## src/rtl/lif_spike_encoder_if.sv

```systemverilog
// Bundle of the strobe, sample, control and spike signals exchanged between the
// metric source (master) and the LIF spike encoder (slave).
//
// Signals:
//   line_sync      strobe, one cycle per new metric set
//   din            packed signed samples, lane i = din[i*DW +: DW]
//   thresh         packed unsigned thresholds, 0 disables the lane
//   sub_reset      1: subtract threshold on fire, 0: clear accumulator on fire
//   leak_en        apply leak before integration
//   refrac_cycles  strobes ignored after a fire
//   sat_clr        clears all saturation flags
//   spike          single-cycle spike pulses (encoder output)
//   spike_sign     sign of the sample that caused the fire (encoder output)
//   sat_flag       sticky accumulator-saturation flags (encoder output)
interface lif_spike_encoder_if #(
    parameter int unsigned NCH      = 3,
    parameter int unsigned DW       = 24,
    parameter int unsigned REFRAC_W = 4
);
    logic                  line_sync;
    logic [NCH*DW-1:0]     din;
    logic [NCH*DW-1:0]     thresh;
    logic                  sub_reset;
    logic                  leak_en;
    logic [REFRAC_W-1:0]   refrac_cycles;
    logic                  sat_clr;
    logic [NCH-1:0]        spike;
    logic [NCH-1:0]        spike_sign;
    logic [NCH-1:0]        sat_flag;

    modport master (
        output line_sync, din, thresh, sub_reset, leak_en, refrac_cycles, sat_clr,
        input  spike, spike_sign, sat_flag
    );

    modport slave (
        input  line_sync, din, thresh, sub_reset, leak_en, refrac_cycles, sat_clr,
        output spike, spike_sign, sat_flag
    );
endinterface

```

## src/rtl/lif_spike_encoder.sv

```systemverilog
// Multi-channel leaky integrate-and-fire rate encoder. Each lane integrates |din|
// once per line_sync strobe (optionally leaking first), fires a registered
// single-cycle spike when the accumulator reaches its threshold, then either
// subtracts the threshold or clears, and ignores a programmable number of strobes.
//
// Optional feature macro: SPIKE_SIGN_EN
//   defined   -> spike_sign captures the sign of the firing sample per lane
//   undefined -> spike_sign is tied to 0 and no register is built
//
// Ports:
//   clk  in  system clock, rising edge
//   rst  in  asynchronous reset, active-high
//   bus  slave modport of lif_spike_encoder_if (strobe, samples, controls, spikes,
//        spike_sign, sat_flag)
module lif_spike_encoder #(
    parameter int unsigned NCH        = 3,
    parameter int unsigned DW         = 24,
    parameter int unsigned AW         = 25,
    parameter int unsigned LEAK_SHIFT = 4,
    parameter int unsigned REFRAC_W   = 4
) (
    input logic                 clk,
    input logic                 rst,
    lif_spike_encoder_if.slave  bus
);

    logic [AW-1:0]       acc_q   [NCH];
    logic [AW-1:0]       acc_d   [NCH];
    logic [REFRAC_W-1:0] refr_q  [NCH];
    logic [REFRAC_W-1:0] refr_d  [NCH];
    logic [AW-1:0]       sat_sum [NCH];
    logic [AW-1:0]       resid   [NCH];

    logic [NCH-1:0] spike_q, spike_d;
    logic [NCH-1:0] sat_q, sat_d;
    logic [NCH-1:0] ovf;      // integration overflowed AW bits on this strobe
    logic [NCH-1:0] fire;     // saturated sum reached the threshold
    logic [NCH-1:0] thr_zero; // lane disabled
    logic [NCH-1:0] take;     // strobe accepted for integration on this lane
    logic [NCH-1:0] sgn;      // sign bit of the current sample

    // Per-lane datapath
    for (genvar i = 0; i < NCH; i++) begin : g_lane
        logic [DW-1:0] smp;
        logic [DW-1:0] thr;
        logic [DW-1:0] mag;
        logic [AW-1:0] leaked;
        logic [AW-1:0] thr_ext;
        logic [AW:0]   sum;

        assign smp = bus.din[i*DW +: DW];
        assign thr = bus.thresh[i*DW +: DW];

        // Two's-complement negate in DW bits; -2^(DW-1) yields 2^(DW-1) as unsigned.
        assign mag = smp[DW-1] ? (~smp + DW'(1)) : smp;

        assign leaked  = bus.leak_en ? (acc_q[i] - (acc_q[i] >> LEAK_SHIFT)) : acc_q[i];
        assign sum     = {1'b0, leaked} + {{(AW + 1 - DW){1'b0}}, mag};
        assign ovf[i]  = sum[AW];
        assign sat_sum[i] = sum[AW] ? {AW{1'b1}} : sum[AW-1:0];

        assign thr_ext     = {{(AW - DW){1'b0}}, thr};
        assign fire[i]     = (sat_sum[i] >= thr_ext);
        assign thr_zero[i] = (thr == '0);
        assign resid[i]    = bus.sub_reset ? (sat_sum[i] - thr_ext) : '0;
        assign sgn[i]      = smp[DW-1];

        assign take[i] = bus.line_sync && !thr_zero[i] && (refr_q[i] == '0);
    end

    // Next-state
    always_comb begin
        acc_d   = acc_q;
        refr_d  = refr_q;
        spike_d = take & fire;
        // Clear first, then new saturation sets: set wins over clear.
        sat_d   = (sat_q & ~{NCH{bus.sat_clr}}) | (take & ovf);
        if (bus.line_sync) begin
            for (int i = 0; i < NCH; i++) begin
                if (thr_zero[i]) begin
                    acc_d[i]  = '0;
                    refr_d[i] = '0;
                end else if (refr_q[i] != '0) begin
                    acc_d[i]  = '0;
                    refr_d[i] = refr_q[i] - REFRAC_W'(1);
                end else if (fire[i]) begin
                    acc_d[i]  = resid[i];
                    refr_d[i] = bus.refrac_cycles;
                end else begin
                    acc_d[i]  = sat_sum[i];
                end
            end
        end
    end

    always_ff @(posedge clk or posedge rst) begin
        if (rst) begin
            for (int i = 0; i < NCH; i++) begin
                acc_q[i]  <= '0;
                refr_q[i] <= '0;
            end
            spike_q <= '0;
            sat_q   <= '0;
        end else begin
            for (int i = 0; i < NCH; i++) begin
                acc_q[i]  <= acc_d[i];
                refr_q[i] <= refr_d[i];
            end
            spike_q <= spike_d;
            sat_q   <= sat_d;
        end
    end

    assign bus.spike    = spike_q;
    assign bus.sat_flag = sat_q;

`ifdef SPIKE_SIGN_EN
    logic [NCH-1:0] sign_q, sign_d;

    // Holds between fires; only meaningful while the lane's spike is high.
    always_comb begin
        sign_d = sign_q;
        for (int i = 0; i < NCH; i++) begin
            if (spike_d[i]) begin
                sign_d[i] = sgn[i];
            end
        end
    end

    always_ff @(posedge clk or posedge rst) begin
        if (rst) begin
            sign_q <= '0;
        end else begin
            sign_q <= sign_d;
        end
    end

    assign bus.spike_sign = sign_q;
`else
    logic unused_sgn;
    assign unused_sgn     = ^sgn;
    assign bus.spike_sign = '0;
`endif

endmodule

```

## src/flat_wrapper.sv

```systemverilog
// flat-port wrapper written by rule: the top's interface ports become plain ports
module lif_spike_encoder_flat 
#(
    parameter int unsigned NCH        = 3,
    parameter int unsigned DW         = 24,
    parameter int unsigned AW         = 25,
    parameter int unsigned LEAK_SHIFT = 4,
    parameter int unsigned REFRAC_W   = 4
)
  (clk, rst, bus_line_sync, bus_din, bus_thresh, bus_sub_reset, bus_leak_en, bus_refrac_cycles, bus_sat_clr, bus_spike, bus_spike_sign, bus_sat_flag);
  lif_spike_encoder_if #(.NCH(NCH), .DW(DW), .REFRAC_W(REFRAC_W)) bus_i ();
  input logic clk;
  input logic rst;
  input wire logic [$bits(bus_i.line_sync)-1:0] bus_line_sync;
  input wire logic [$bits(bus_i.din)-1:0] bus_din;
  input wire logic [$bits(bus_i.thresh)-1:0] bus_thresh;
  input wire logic [$bits(bus_i.sub_reset)-1:0] bus_sub_reset;
  input wire logic [$bits(bus_i.leak_en)-1:0] bus_leak_en;
  input wire logic [$bits(bus_i.refrac_cycles)-1:0] bus_refrac_cycles;
  input wire logic [$bits(bus_i.sat_clr)-1:0] bus_sat_clr;
  output wire logic [$bits(bus_i.spike)-1:0] bus_spike;
  output wire logic [$bits(bus_i.spike_sign)-1:0] bus_spike_sign;
  output wire logic [$bits(bus_i.sat_flag)-1:0] bus_sat_flag;
  assign bus_i.line_sync = bus_line_sync;
  assign bus_i.din = bus_din;
  assign bus_i.thresh = bus_thresh;
  assign bus_i.sub_reset = bus_sub_reset;
  assign bus_i.leak_en = bus_leak_en;
  assign bus_i.refrac_cycles = bus_refrac_cycles;
  assign bus_i.sat_clr = bus_sat_clr;
  assign bus_spike = bus_i.spike;
  assign bus_spike_sign = bus_i.spike_sign;
  assign bus_sat_flag = bus_i.sat_flag;
  lif_spike_encoder #(.NCH(NCH), .DW(DW), .AW(AW), .LEAK_SHIFT(LEAK_SHIFT), .REFRAC_W(REFRAC_W)) u_core (.clk(clk), .rst(rst), .bus(bus_i));
endmodule
```

## config.mk

```make
export PLATFORM = ihp-sg13g2
export DESIGN_NAME = lif_spike_encoder_flat
export DESIGN_NICKNAME = d
export VERILOG_FILES = /design/src/rtl/lif_spike_encoder_if.sv /design/src/rtl/lif_spike_encoder.sv /design/src/flat_wrapper.sv
export SDC_FILE = /design/constraint.sdc
export NUM_CORES = 1
export LEC_CHECK = 0
export ABC_AREA = 1
export BUFFER_PORTS_ARGS = -buffer_cell sg13g2_buf_2
export CAP_MARGIN = 20
export CORE_MARGIN = 20
export CORE_UTILIZATION = 45
export DETAILED_ROUTE_END_ITERATION = 8
export SLEW_MARGIN = 10
export SYNTH_ARGS = -nofsm -noshare
export SYNTH_HDL_FRONTEND = slang
export SYNTH_SLANG_ARGS = --single-unit
```

## constraint.sdc

```tcl
create_clock -name clk -period 14.7 [get_ports clk]
set_input_delay 2.94 -clock clk [delete_from_list [all_inputs] [get_ports clk]]
set_output_delay 2.94 -clock clk [all_outputs]
set_load 0.005 [all_outputs]
```

==> results of run 1 <==
-- through the flow --
stage                     utilization, %  std cells  hold WS, ns
after floorplan                        -       2979       0.2675
after detailed placement           44.58       3089       0.2818
final                              45.69       3109       0.2909
after global routing               45.69       3109       0.3108
after global placement             44.58       3089       0.2792
after CTS                          45.69       3109       0.2919
-- cells by family after synthesis --
| family | share of synthesized area [%] |
|---|---|
| AND/OR/NAND/NOR | 48.05 |
| buffers and inverters | 16.06 |
| AO/OA/AOI/OAI | 10.63 |
| XOR/XNOR | 10.67 |
| flip-flops | 14.57 |
| other | 0.02320 |
-- flip-flops by register name (all words and copies together) (netlist names) --
signal               flops
u_core.acc_q            75
u_core.bus.spike         3
u_core.bus.sat_flag      3
u_core.refr_q           12
-- routing by layer --
layer / up-vias / routed length, um
Metal5: - / 0
Metal4: 0 / 2954
Metal3: 526 / 30290
Metal2: 8208 / 36780
Metal1: 9671 / -
-- worst min-delay path, stage by stage, from the launching register on --
cell,delay [ns]
dfrbpq_1,0.17
nand2_1,0.04
o21ai_1,0.04
-- path summary, 6_finish.rpt --
path / slack [ns] / end / from / cells past startpoint
setup / recovery: 5.71 / u_core.acc_q[2]$_DFFE_PP0P_ / bus_leak_en / 63
hold / removal: 0.29 / u_core.refr_q[2]$_DFFE_PP0P_ / u_core.refr_q[2]$_DFFE_PP0P_ / 2
setup reg to reg: 8.44 / u_core.acc_q[2]$_DFFE_PP0P_ / u_core.acc_q[5]$_DFFE_PP0P_ / 63
hold reg to reg: 0.29 / u_core.refr_q[2]$_DFFE_PP0P_ / u_core.refr_q[2]$_DFFE_PP0P_ / 2
max in group asynchronous: 10.74 / u_core.acc_q[16]$_DFFE_PP0P_ / rst / 6
min in group asynchronous: 3.09 / u_core.acc_q[50]$_DFFE_PP0P_ / rst / 3
-- layout by cell type (no fill, tap or decap), types with 5 or more instances in the layout --
master / netlist / layout
buf_16: 10 / 16
nor4_1: 15 / 15
or2_1: 5 / 5
nor2b_2: 7 / 7
inv_4: 10 / 10
xnor2_1: 161 / 161
nand2_1: 655 / 655
nand2_2: 135 / 135
inv_2: 33 / 33
and2_1: 12 / 12
buf_1: 50 / 114
nand2b_1: 104 / 104
nor2b_1: 82 / 82
nand3_1: 291 / 291
nand3b_1: 15 / 15
nor2_2: 56 / 56
inv_1: 311 / 314
o21ai_1: 85 / 85
a21oi_1: 210 / 210
nor3_1: 10 / 10
a21oi_2: 11 / 11
a22oi_1: 26 / 26
buf_2: 5 / 159
nor2_1: 338 / 338
nand4_1: 50 / 50
xor2_1: 69 / 69
a21o_1: 14 / 14
dfrbpq_1: 93 / 93
-- area by class of cell --
cell class	count	area [um^2]	area share, %
tie	3	21.77	0.06946
multi-input combinational	2366	21690	69.20
clock buffer	17	749.3	2.390
timing repair buffer	273	2270	7.241
clock inverter	3	16.33	0.05209
inverter	354	2041	6.512
sequential	93	4556	14.53
==> impl_metrics.tcl, run 1 <==
set metrics [dict create \
    status "complete, but fails checks" \
    violations "fanout limit" \
    syn_inst 2977 \
    use_metal4_pct 0.07845 \
    criticalPathCategory "input pin to flip-flop" \
    drc 0 \
    yosysMostFrequentCell "nand2_1" \
    synth_warnings 1 \
    cts_resized 0 \
    grt_max_degree 17 \
    grt_overflow_total 0 \
    root_buffer "buf_8" \
    final.setup_skew_ns 0.01156 \
    arrival_ns 9.18 \
    drt_iter0_drc 969 \
    cts_tree "built" \
    htreeDepth 4 \
    use_metal3_pct 15.50 \
    dieArea_um2 92200 \
    crit_fanout 8 \
    finalHoldViolations 0 \
    startpoint_type "input pin" \
    drive_above_1_share_pct 14.12 \
    fp-row-count 69 \
    boundaryPins 163 \
    die_w_um 303.7 \
    fmaxAchievable_ghz 0.1112 \
    grt_antenna_before_repair 0 \
    synth_top_cell_area_share_pct 15.20 \
    insertion_delay_ns 0.31 \
    slew_viol_final 0 \
    worst-path-buf-inv 6 \
    holdBufCountCts 0 \
    gp_congestion 0.5660 \
    use_metal2_pct 24.49 \
    critPathCaptureType "flip-flop" \
    stdcell_area_um2 31350 \
    final_nets 3262 \
    totalWireLength_um 70030 \
    hold_path_class "flip-flop to flip-flop" \
    drv_fanout 1 \
    synth_top_cell_by_area "nand2_1" \
    drtAntennaViolNets 0 \
    tightest_slew_ns 0.4676 \
    initial_utilization_pct 45.59 \
    finalCritPeriodShare_pct 61.17 \
    cts.sinks 93 \
    io_buffers 159 \
    placed_area_um2 30580 \
    num_vias 18410 \
    crit_required_ns 14.89 \
    layout_setup_ws_ns 5.709 \
    antennaDiodeCount 0 \
    cts_buffers 17 \
    core_um2 68610 \
    slew_headroom_pct 81.35 \
    synth_commonest_cells "655 x nand2_1, 338 x nor2_1, 311 x inv_1" \
    viasPerCell 5.920 \
    die_y_um 303.7 \
    synth_seq_area_share_pct 14.57 \
    drt-pass1-iter-count 5 \
    yosys.cell_types.count 38 \
    syn2layout_area_growth_pct 0.2147 \
    finalSetupViolations 0 \
    fillCellCount 4529 \
    place_ws_ns 5.510 \
    cts.path.max_buffers 2 \
    ys_ff_latch 93 \
    critPathSlowestCell "nand3_1" \
    grt_pass1_vias 17990 \
    synth.area.top_cells "nand2_1 15%, dfrbpq_1 15%, nand3_1 8.4%, nor2_1 7.8%, xnor2_1 7.5%" \
    avgSynthCellArea_um2 10.51 \
    slowest_delay_ns 0.38 \
    taps 0 \
    cp_common_cell "nand2_2" \
    rsz0062_at_grt "false" \
    setup-tns-final_ns 0 \
    post-cts-setup-buffers 0 \
    min_period_ns 8.991 \
    dp_hpwl_um 59930 \
    wire_per_inst_um 22.53 \
    synth_top_flop_cell "dfrbpq_1" \
    cts.clk_slew.worst_paths_ns 0.03 \
    crit_family "simple AND/OR/NAND/NOR gates" \
    grt_pass1_wl_um 110900 \
    track_usage_pct 9.792 \
    synthesis.area_um2 31280 \
    maxCapViolCount 0 \
    busiest_layer "Metal2" \
]
Power of run 1 is left out: the tool's default activity adds up to more than one toggle a clock period on the data nets, which glitch-free logic cannot reach.
==> run 2: changes to the inputs <==
- clock period: 14.7 -> 7.51 ns (I/O delays scaled with it)
==> run 2 against run 1 <==
Against the previous run: the run still ends with fanout limit unresolved; flip-flop and latch count did not move; worst setup slack got worse by 5.0 ns; highest routed layer is now Metal5; clock skew rose by 0.0062 ns; via count shrank 0.57%; worst hold slack better by 0.0015 ns; non-clock buffer count unchanged; sequential share of layout area hardly changed; routed wire length is 1.3% lower; global-route usage is 0.095 points lower; count of clock-buffer cells in the layout stayed put; register-to-register slack worse by 6.7 ns; design area about the same.
==> impl_metrics.tcl, run 2 (same netlist as run 1, synthesis figures left out) <==
set metrics [dict create \
    fmaxAchievable_ghz 0.1474 \
    crit_required_ns 7.70 \
    mostFrequentLayoutCell "nand2_1" \
    die_w_um 303.7 \
    crit_family "simple AND/OR/NAND/NOR gates" \
    cts.path.max_buffers 2 \
    drive_above_1_share_pct 14.25 \
    setup-tns-final_ns 0 \
    cts_resized 0 \
    syn2layout_area_growth_pct 0.2377 \
    taps 0 \
    criticalPathCategory "input pin to flip-flop" \
    slew_headroom_pct 83.00 \
    tightest_slew_ns 0.4262 \
    grt_pass1_wl_um 110200 \
    holdBufCountCts 0 \
    violations "fanout limit" \
    top_register "u_core.acc_q" \
    r2r_end "u_core.acc_q[2]$_DFFE_PP0P_" \
    drt-pass1-iter-count 5 \
    dieArea_um2 92200 \
    root_buffer "buf_8" \
    rsz0062_at_grt "false" \
    wl_metal3_um 29950 \
    finalSetupViolations 0 \
    post-cts-setup-buffers 0 \
    hold_path_class "flip-flop to flip-flop" \
    final.setup_skew_ns 0.01780 \
    core_um2 68610 \
    largest_reg_flops 75 \
    layout_setup_ws_ns 0.7263 \
    track_usage_pct 9.696 \
    rr_worst_depth 60 \
    critPathSlowestCell "nand3_1" \
    die_y_um 303.7 \
    wl_metal4_um 2716 \
    fp-row-count 69 \
    critPathCaptureType "flip-flop" \
    status "complete, but fails checks" \
    dp_hpwl_um 59540 \
    cts.sinks 93 \
    viasPerCell 5.886 \
    cts_buffers 17 \
    finalCritPeriodShare_pct 90.33 \
    grt_max_degree 17 \
    worst-path-buf-inv 3 \
    place_ws_ns 0.4516 \
    grt_pass1_vias 17920 \
    htreeDepth 4 \
    maxCapViolCount 0 \
    wire_per_inst_um 22.22 \
    startpoint_type "input pin" \
    insertion_delay_ns 0.31 \
    slew_viol_final 0 \
    cts_tree "built" \
    grt_antenna_before_repair 0 \
    min_period_ns 6.784 \
    totalWireLength_um 69100 \
    reg2reg_slack_ns 1.75 \
    fillCellCount 4510 \
    drc 0 \
    crit_fanout 8 \
    num_vias 18300 \
    initial_utilization_pct 45.59 \
    cts.clk_slew.worst_paths_ns 0.03 \
    cp.depth 60 \
    r2r-start "u_core.acc_q[5]$_DFFE_PP0P_" \
    drv_fanout 1 \
    slowest_delay_ns 0.31 \
    grt_overflow_total 0 \
    cp-startpoint "bus_leak_en" \
    finalHoldViolations 0 \
    boundaryPins 163 \
    arrival_ns 6.98 \
    final_nets 3262 \
    drtAntennaViolNets 0 \
    cp_common_cell "nand2_2" \
    cp-endpoint "u_core.acc_q[2]$_DFFE_PP0P_" \
    most-common-layout-cells "655 x nand2_1, 338 x nor2_1, 314 x inv_1, 291 x nand3_1, 210 x a21oi_1" \
    io_buffers 159 \
    gp_congestion 0.5595 \
    antennaDiodeCount 0 \
    reg_top3 "u_core.acc_q: 75 flops, u_core.refr_q: 12 flops" \
    drt_iter0_drc 950 \
    wl_metal2_um 36420 \
]
run 2: cell types whose count changed in the layout (fill, tap and decap cells not counted):
cell	previous run	this run
buf_1	114	110
buf_2	159	163
run 2: tightest hold or removal path: cells and delay by family, from the launching register on:
| kind | cells | cell delay (ns) |
|---|---|---|
| AND/OR/NAND/NOR | 1 | 0.04 |
| AO/OA/AOI/OAI | 1 | 0.04 |
| flip-flops | 1 | 0.18 |
run 2: worst min-delay path by stage:
stage / from / depth (start not counted) / to / slack, ns
floorplan: u_core.refr_q[2]$_DFFE_PP0P_ / 2 / u_core.refr_q[2]$_DFFE_PP0P_ / 0.27
global placement: u_core.refr_q[2]$_DFFE_PP0P_ / 2 / u_core.refr_q[2]$_DFFE_PP0P_ / 0.28
detailed placement: u_core.refr_q[2]$_DFFE_PP0P_ / 2 / u_core.refr_q[2]$_DFFE_PP0P_ / 0.28
CTS: u_core.refr_q[2]$_DFFE_PP0P_ / 2 / u_core.refr_q[2]$_DFFE_PP0P_ / 0.29
global route: u_core.refr_q[2]$_DFFE_PP0P_ / 2 / u_core.refr_q[2]$_DFFE_PP0P_ / 0.32
finish: u_core.refr_q[2]$_DFFE_PP0P_ / 2 / u_core.refr_q[2]$_DFFE_PP0P_ / 0.29
run 2: routing by layer:
layer / up-vias / GRT usage, % / share of wire [%]
Metal5: - / 0 / 0.0072
Metal4: 2 / 0.2677 / 3.9
Metal3: 485 / 15.35 / 43
Metal2: 8161 / 24.07 / 53
Metal1: 9652 / - / -
run 2: area by class of cell:
class,instances,area [um^2],area share [%]
Multi-Input combinational cell,2366,21690,69.19
Sequential cell,93,4556,14.53
Timing Repair Buffer,273,2277,7.262
Inverter,354,2041,6.510
Clock buffer,17,749.3,2.390
Tie cell,3,21.77,0.06944
Clock inverter,3,16.33,0.05208
run 2: through the flow:
stage	utilization (%)	instance area (um^2)	instances	hold WS, ns
2_1_floorplan	-	31290	2979	0.2675
3_3_place_gp	44.59	30590	3089	0.2816
3_5_place_dp	44.59	30590	3089	0.2825
4_1_cts	45.70	31350	3109	0.2916
5_1_grt	45.70	31350	3109	0.3229
6_report	45.70	31350	3109	0.2924
Power of run 2 is left out for the same reason.
==> run 3: changes to the inputs <==
- PLACE_DENSITY: not set -> 0.71
==> run 3 against run 2 <==
Against the previous run: the run still ends with fanout limit unresolved; first-iteration DRC count down 6.3%; flip-flop and latch count is the same; via count fell by 3.0%; core utilization hardly changed; design area barely moved; critical path depth grew 2; worst hold slack improved by 0.0015 ns; critical endpoint is now u_core.acc_q[41]$_DFFE_PP0P_.
==> impl_metrics.tcl, run 3 (same netlist as run 1, synthesis figures left out) <==
set metrics [dict create \
    status "complete, but fails checks" \
    violations "fanout limit" \
    drt_iter0_drc 890 \
    finalCritPeriodShare_pct 89.41 \
    crit_fanout 8 \
    cts.path.max_buffers 2 \
    top_register "u_core.acc_q" \
    cts.clk_slew.worst_paths_ns 0.03 \
    taps 0 \
    finalSetupViolations 0 \
    finalHoldViolations 0 \
    post-cts-setup-buffers 0 \
    fillCellCount 4563 \
    crit_required_ns 7.69 \
    dieArea_um2 92200 \
    r2r-start "u_core.acc_q[5]$_DFFE_PP0P_" \
    grt_overflow_total 0 \
    num_vias 17750 \
    track_usage_pct 9.181 \
    viasPerCell 5.708 \
    drtAntennaViolNets 0 \
    die_y_um 303.7 \
    rr_worst_depth 59 \
    hp-start "u_core.refr_q[2]$_DFFE_PP0P_" \
    cts_resized 0 \
    tightest_slew_ns 0.3880 \
    grt_pass1_wl_um 104300 \
    hold_path_class "flip-flop to flip-flop" \
    critPathCaptureType "flip-flop" \
    gp_congestion 0.5446 \
    reg_top3 "u_core.acc_q: 75 flops, u_core.refr_q: 12 flops" \
    htreeDepth 4 \
    grt_antenna_before_repair 0 \
    drt-pass1-iter-count 4 \
    root_buffer "buf_8" \
    boundaryPins 163 \
    holdBufCountCts 0 \
    critPathSlowestCell "nand3_1" \
    io_buffers 159 \
    most-common-layout-cells "655 x nand2_1, 338 x nor2_1, 314 x inv_1, 291 x nand3_1, 210 x a21oi_1" \
    syn2layout_area_growth_pct 0.2437 \
    drive_above_1_share_pct 14.18 \
    die_w_um 303.7 \
    multi_input_area_um2 21690 \
    grt_pass1_vias 17410 \
    fp-row-count 69 \
    cts_buffers 17 \
    slew_viol_final 0 \
    antennaDiodeCount 0 \
    cts.sinks 93 \
    dp_hpwl_um 56440 \
    place_inst 3089 \
    largest_reg_flops 75 \
    insertion_delay_ns 0.31 \
    rsz0062_at_grt "false" \
    final.setup_skew_ns 0.01293 \
    arrival_ns 6.90 \
    drc 0 \
    slew_headroom_pct 84.53 \
    hold_depth 2 \
    slowest_delay_ns 0.30 \
    core_um2 68610 \
    wire_per_inst_um 21.07 \
    totalWireLength_um 65510 \
    seq_area_um2 4556 \
    drv_fanout 1 \
    startpoint_type "input pin" \
    final_nets 3262 \
    cp_common_cell "nand3_1" \
    cp-startpoint "bus_din[24]" \
    cts_tree "built" \
    min_period_ns 6.715 \
    criticalPathCategory "input pin to flip-flop" \
    grt_max_degree 17 \
    fmaxAchievable_ghz 0.1489 \
    layoutNonFillerInstCount 3109 \
    maxCapViolCount 0 \
    mostFrequentLayoutCell "nand2_1" \
    initial_utilization_pct 45.59 \
    setup-tns-final_ns 0 \
]
## run 3: layout make-up
type	count	area share (%)
clock buffers	17	2.390
clock inverters	3	0.05208
inverters	354	6.510
multi-input cells	2366	69.18
flip-flops and latches	93	14.53
tie cells	3	0.06944
repair buffers	273	7.268
## run 3: critical path: cells and delay by family
kind	cells	cell delay, ns
AO/OA/AOI/OAI	1	0.10
XOR/XNOR	1	0.13
buffers and inverters	9	0.63
AND/OR/NAND/NOR	51	4.54
## run 3: final timing paths
path / slack, ns / end
setup / recovery: 0.80 / u_core.acc_q[41]$_DFFE_PP0P_
hold / removal: 0.29 / u_core.refr_q[2]$_DFFE_PP0P_
setup reg to reg: 1.80 / u_core.refr_q[2]$_DFFE_PP0P_
hold reg to reg: 0.29 / u_core.refr_q[2]$_DFFE_PP0P_
max in group asynchronous: 4.81 / u_core.acc_q[23]$_DFFE_PP0P_
min in group asynchronous: 1.54 / u_core.acc_q[27]$_DFFE_PP0P_
## run 3: per-layer routing
layer / vias up / routed length (um) / track usage (%)
Metal1: 9654 / - / -
Metal2: 7793 / 35270 / 22.84
Metal3: 297 / 28330 / 14.67
Metal4: 2 / 1897 / 0.02307
Metal5: - / 8 / 0
## run 3: metrics by stage
step	setup slack (ns)	hold slack [ns]	instance area, um^2	utilization [%]
floorplan	1.576	0.2675	31290	-
global placement	0.6519	0.2821	30590	44.59
detailed placement	0.5678	0.2821	30590	44.59
CTS	0.8694	0.2923	31360	45.71
global route	0.1195	0.3095	31360	45.71
finish	0.7950	0.2939	31360	45.71
Power of run 3 is left out for the same reason.
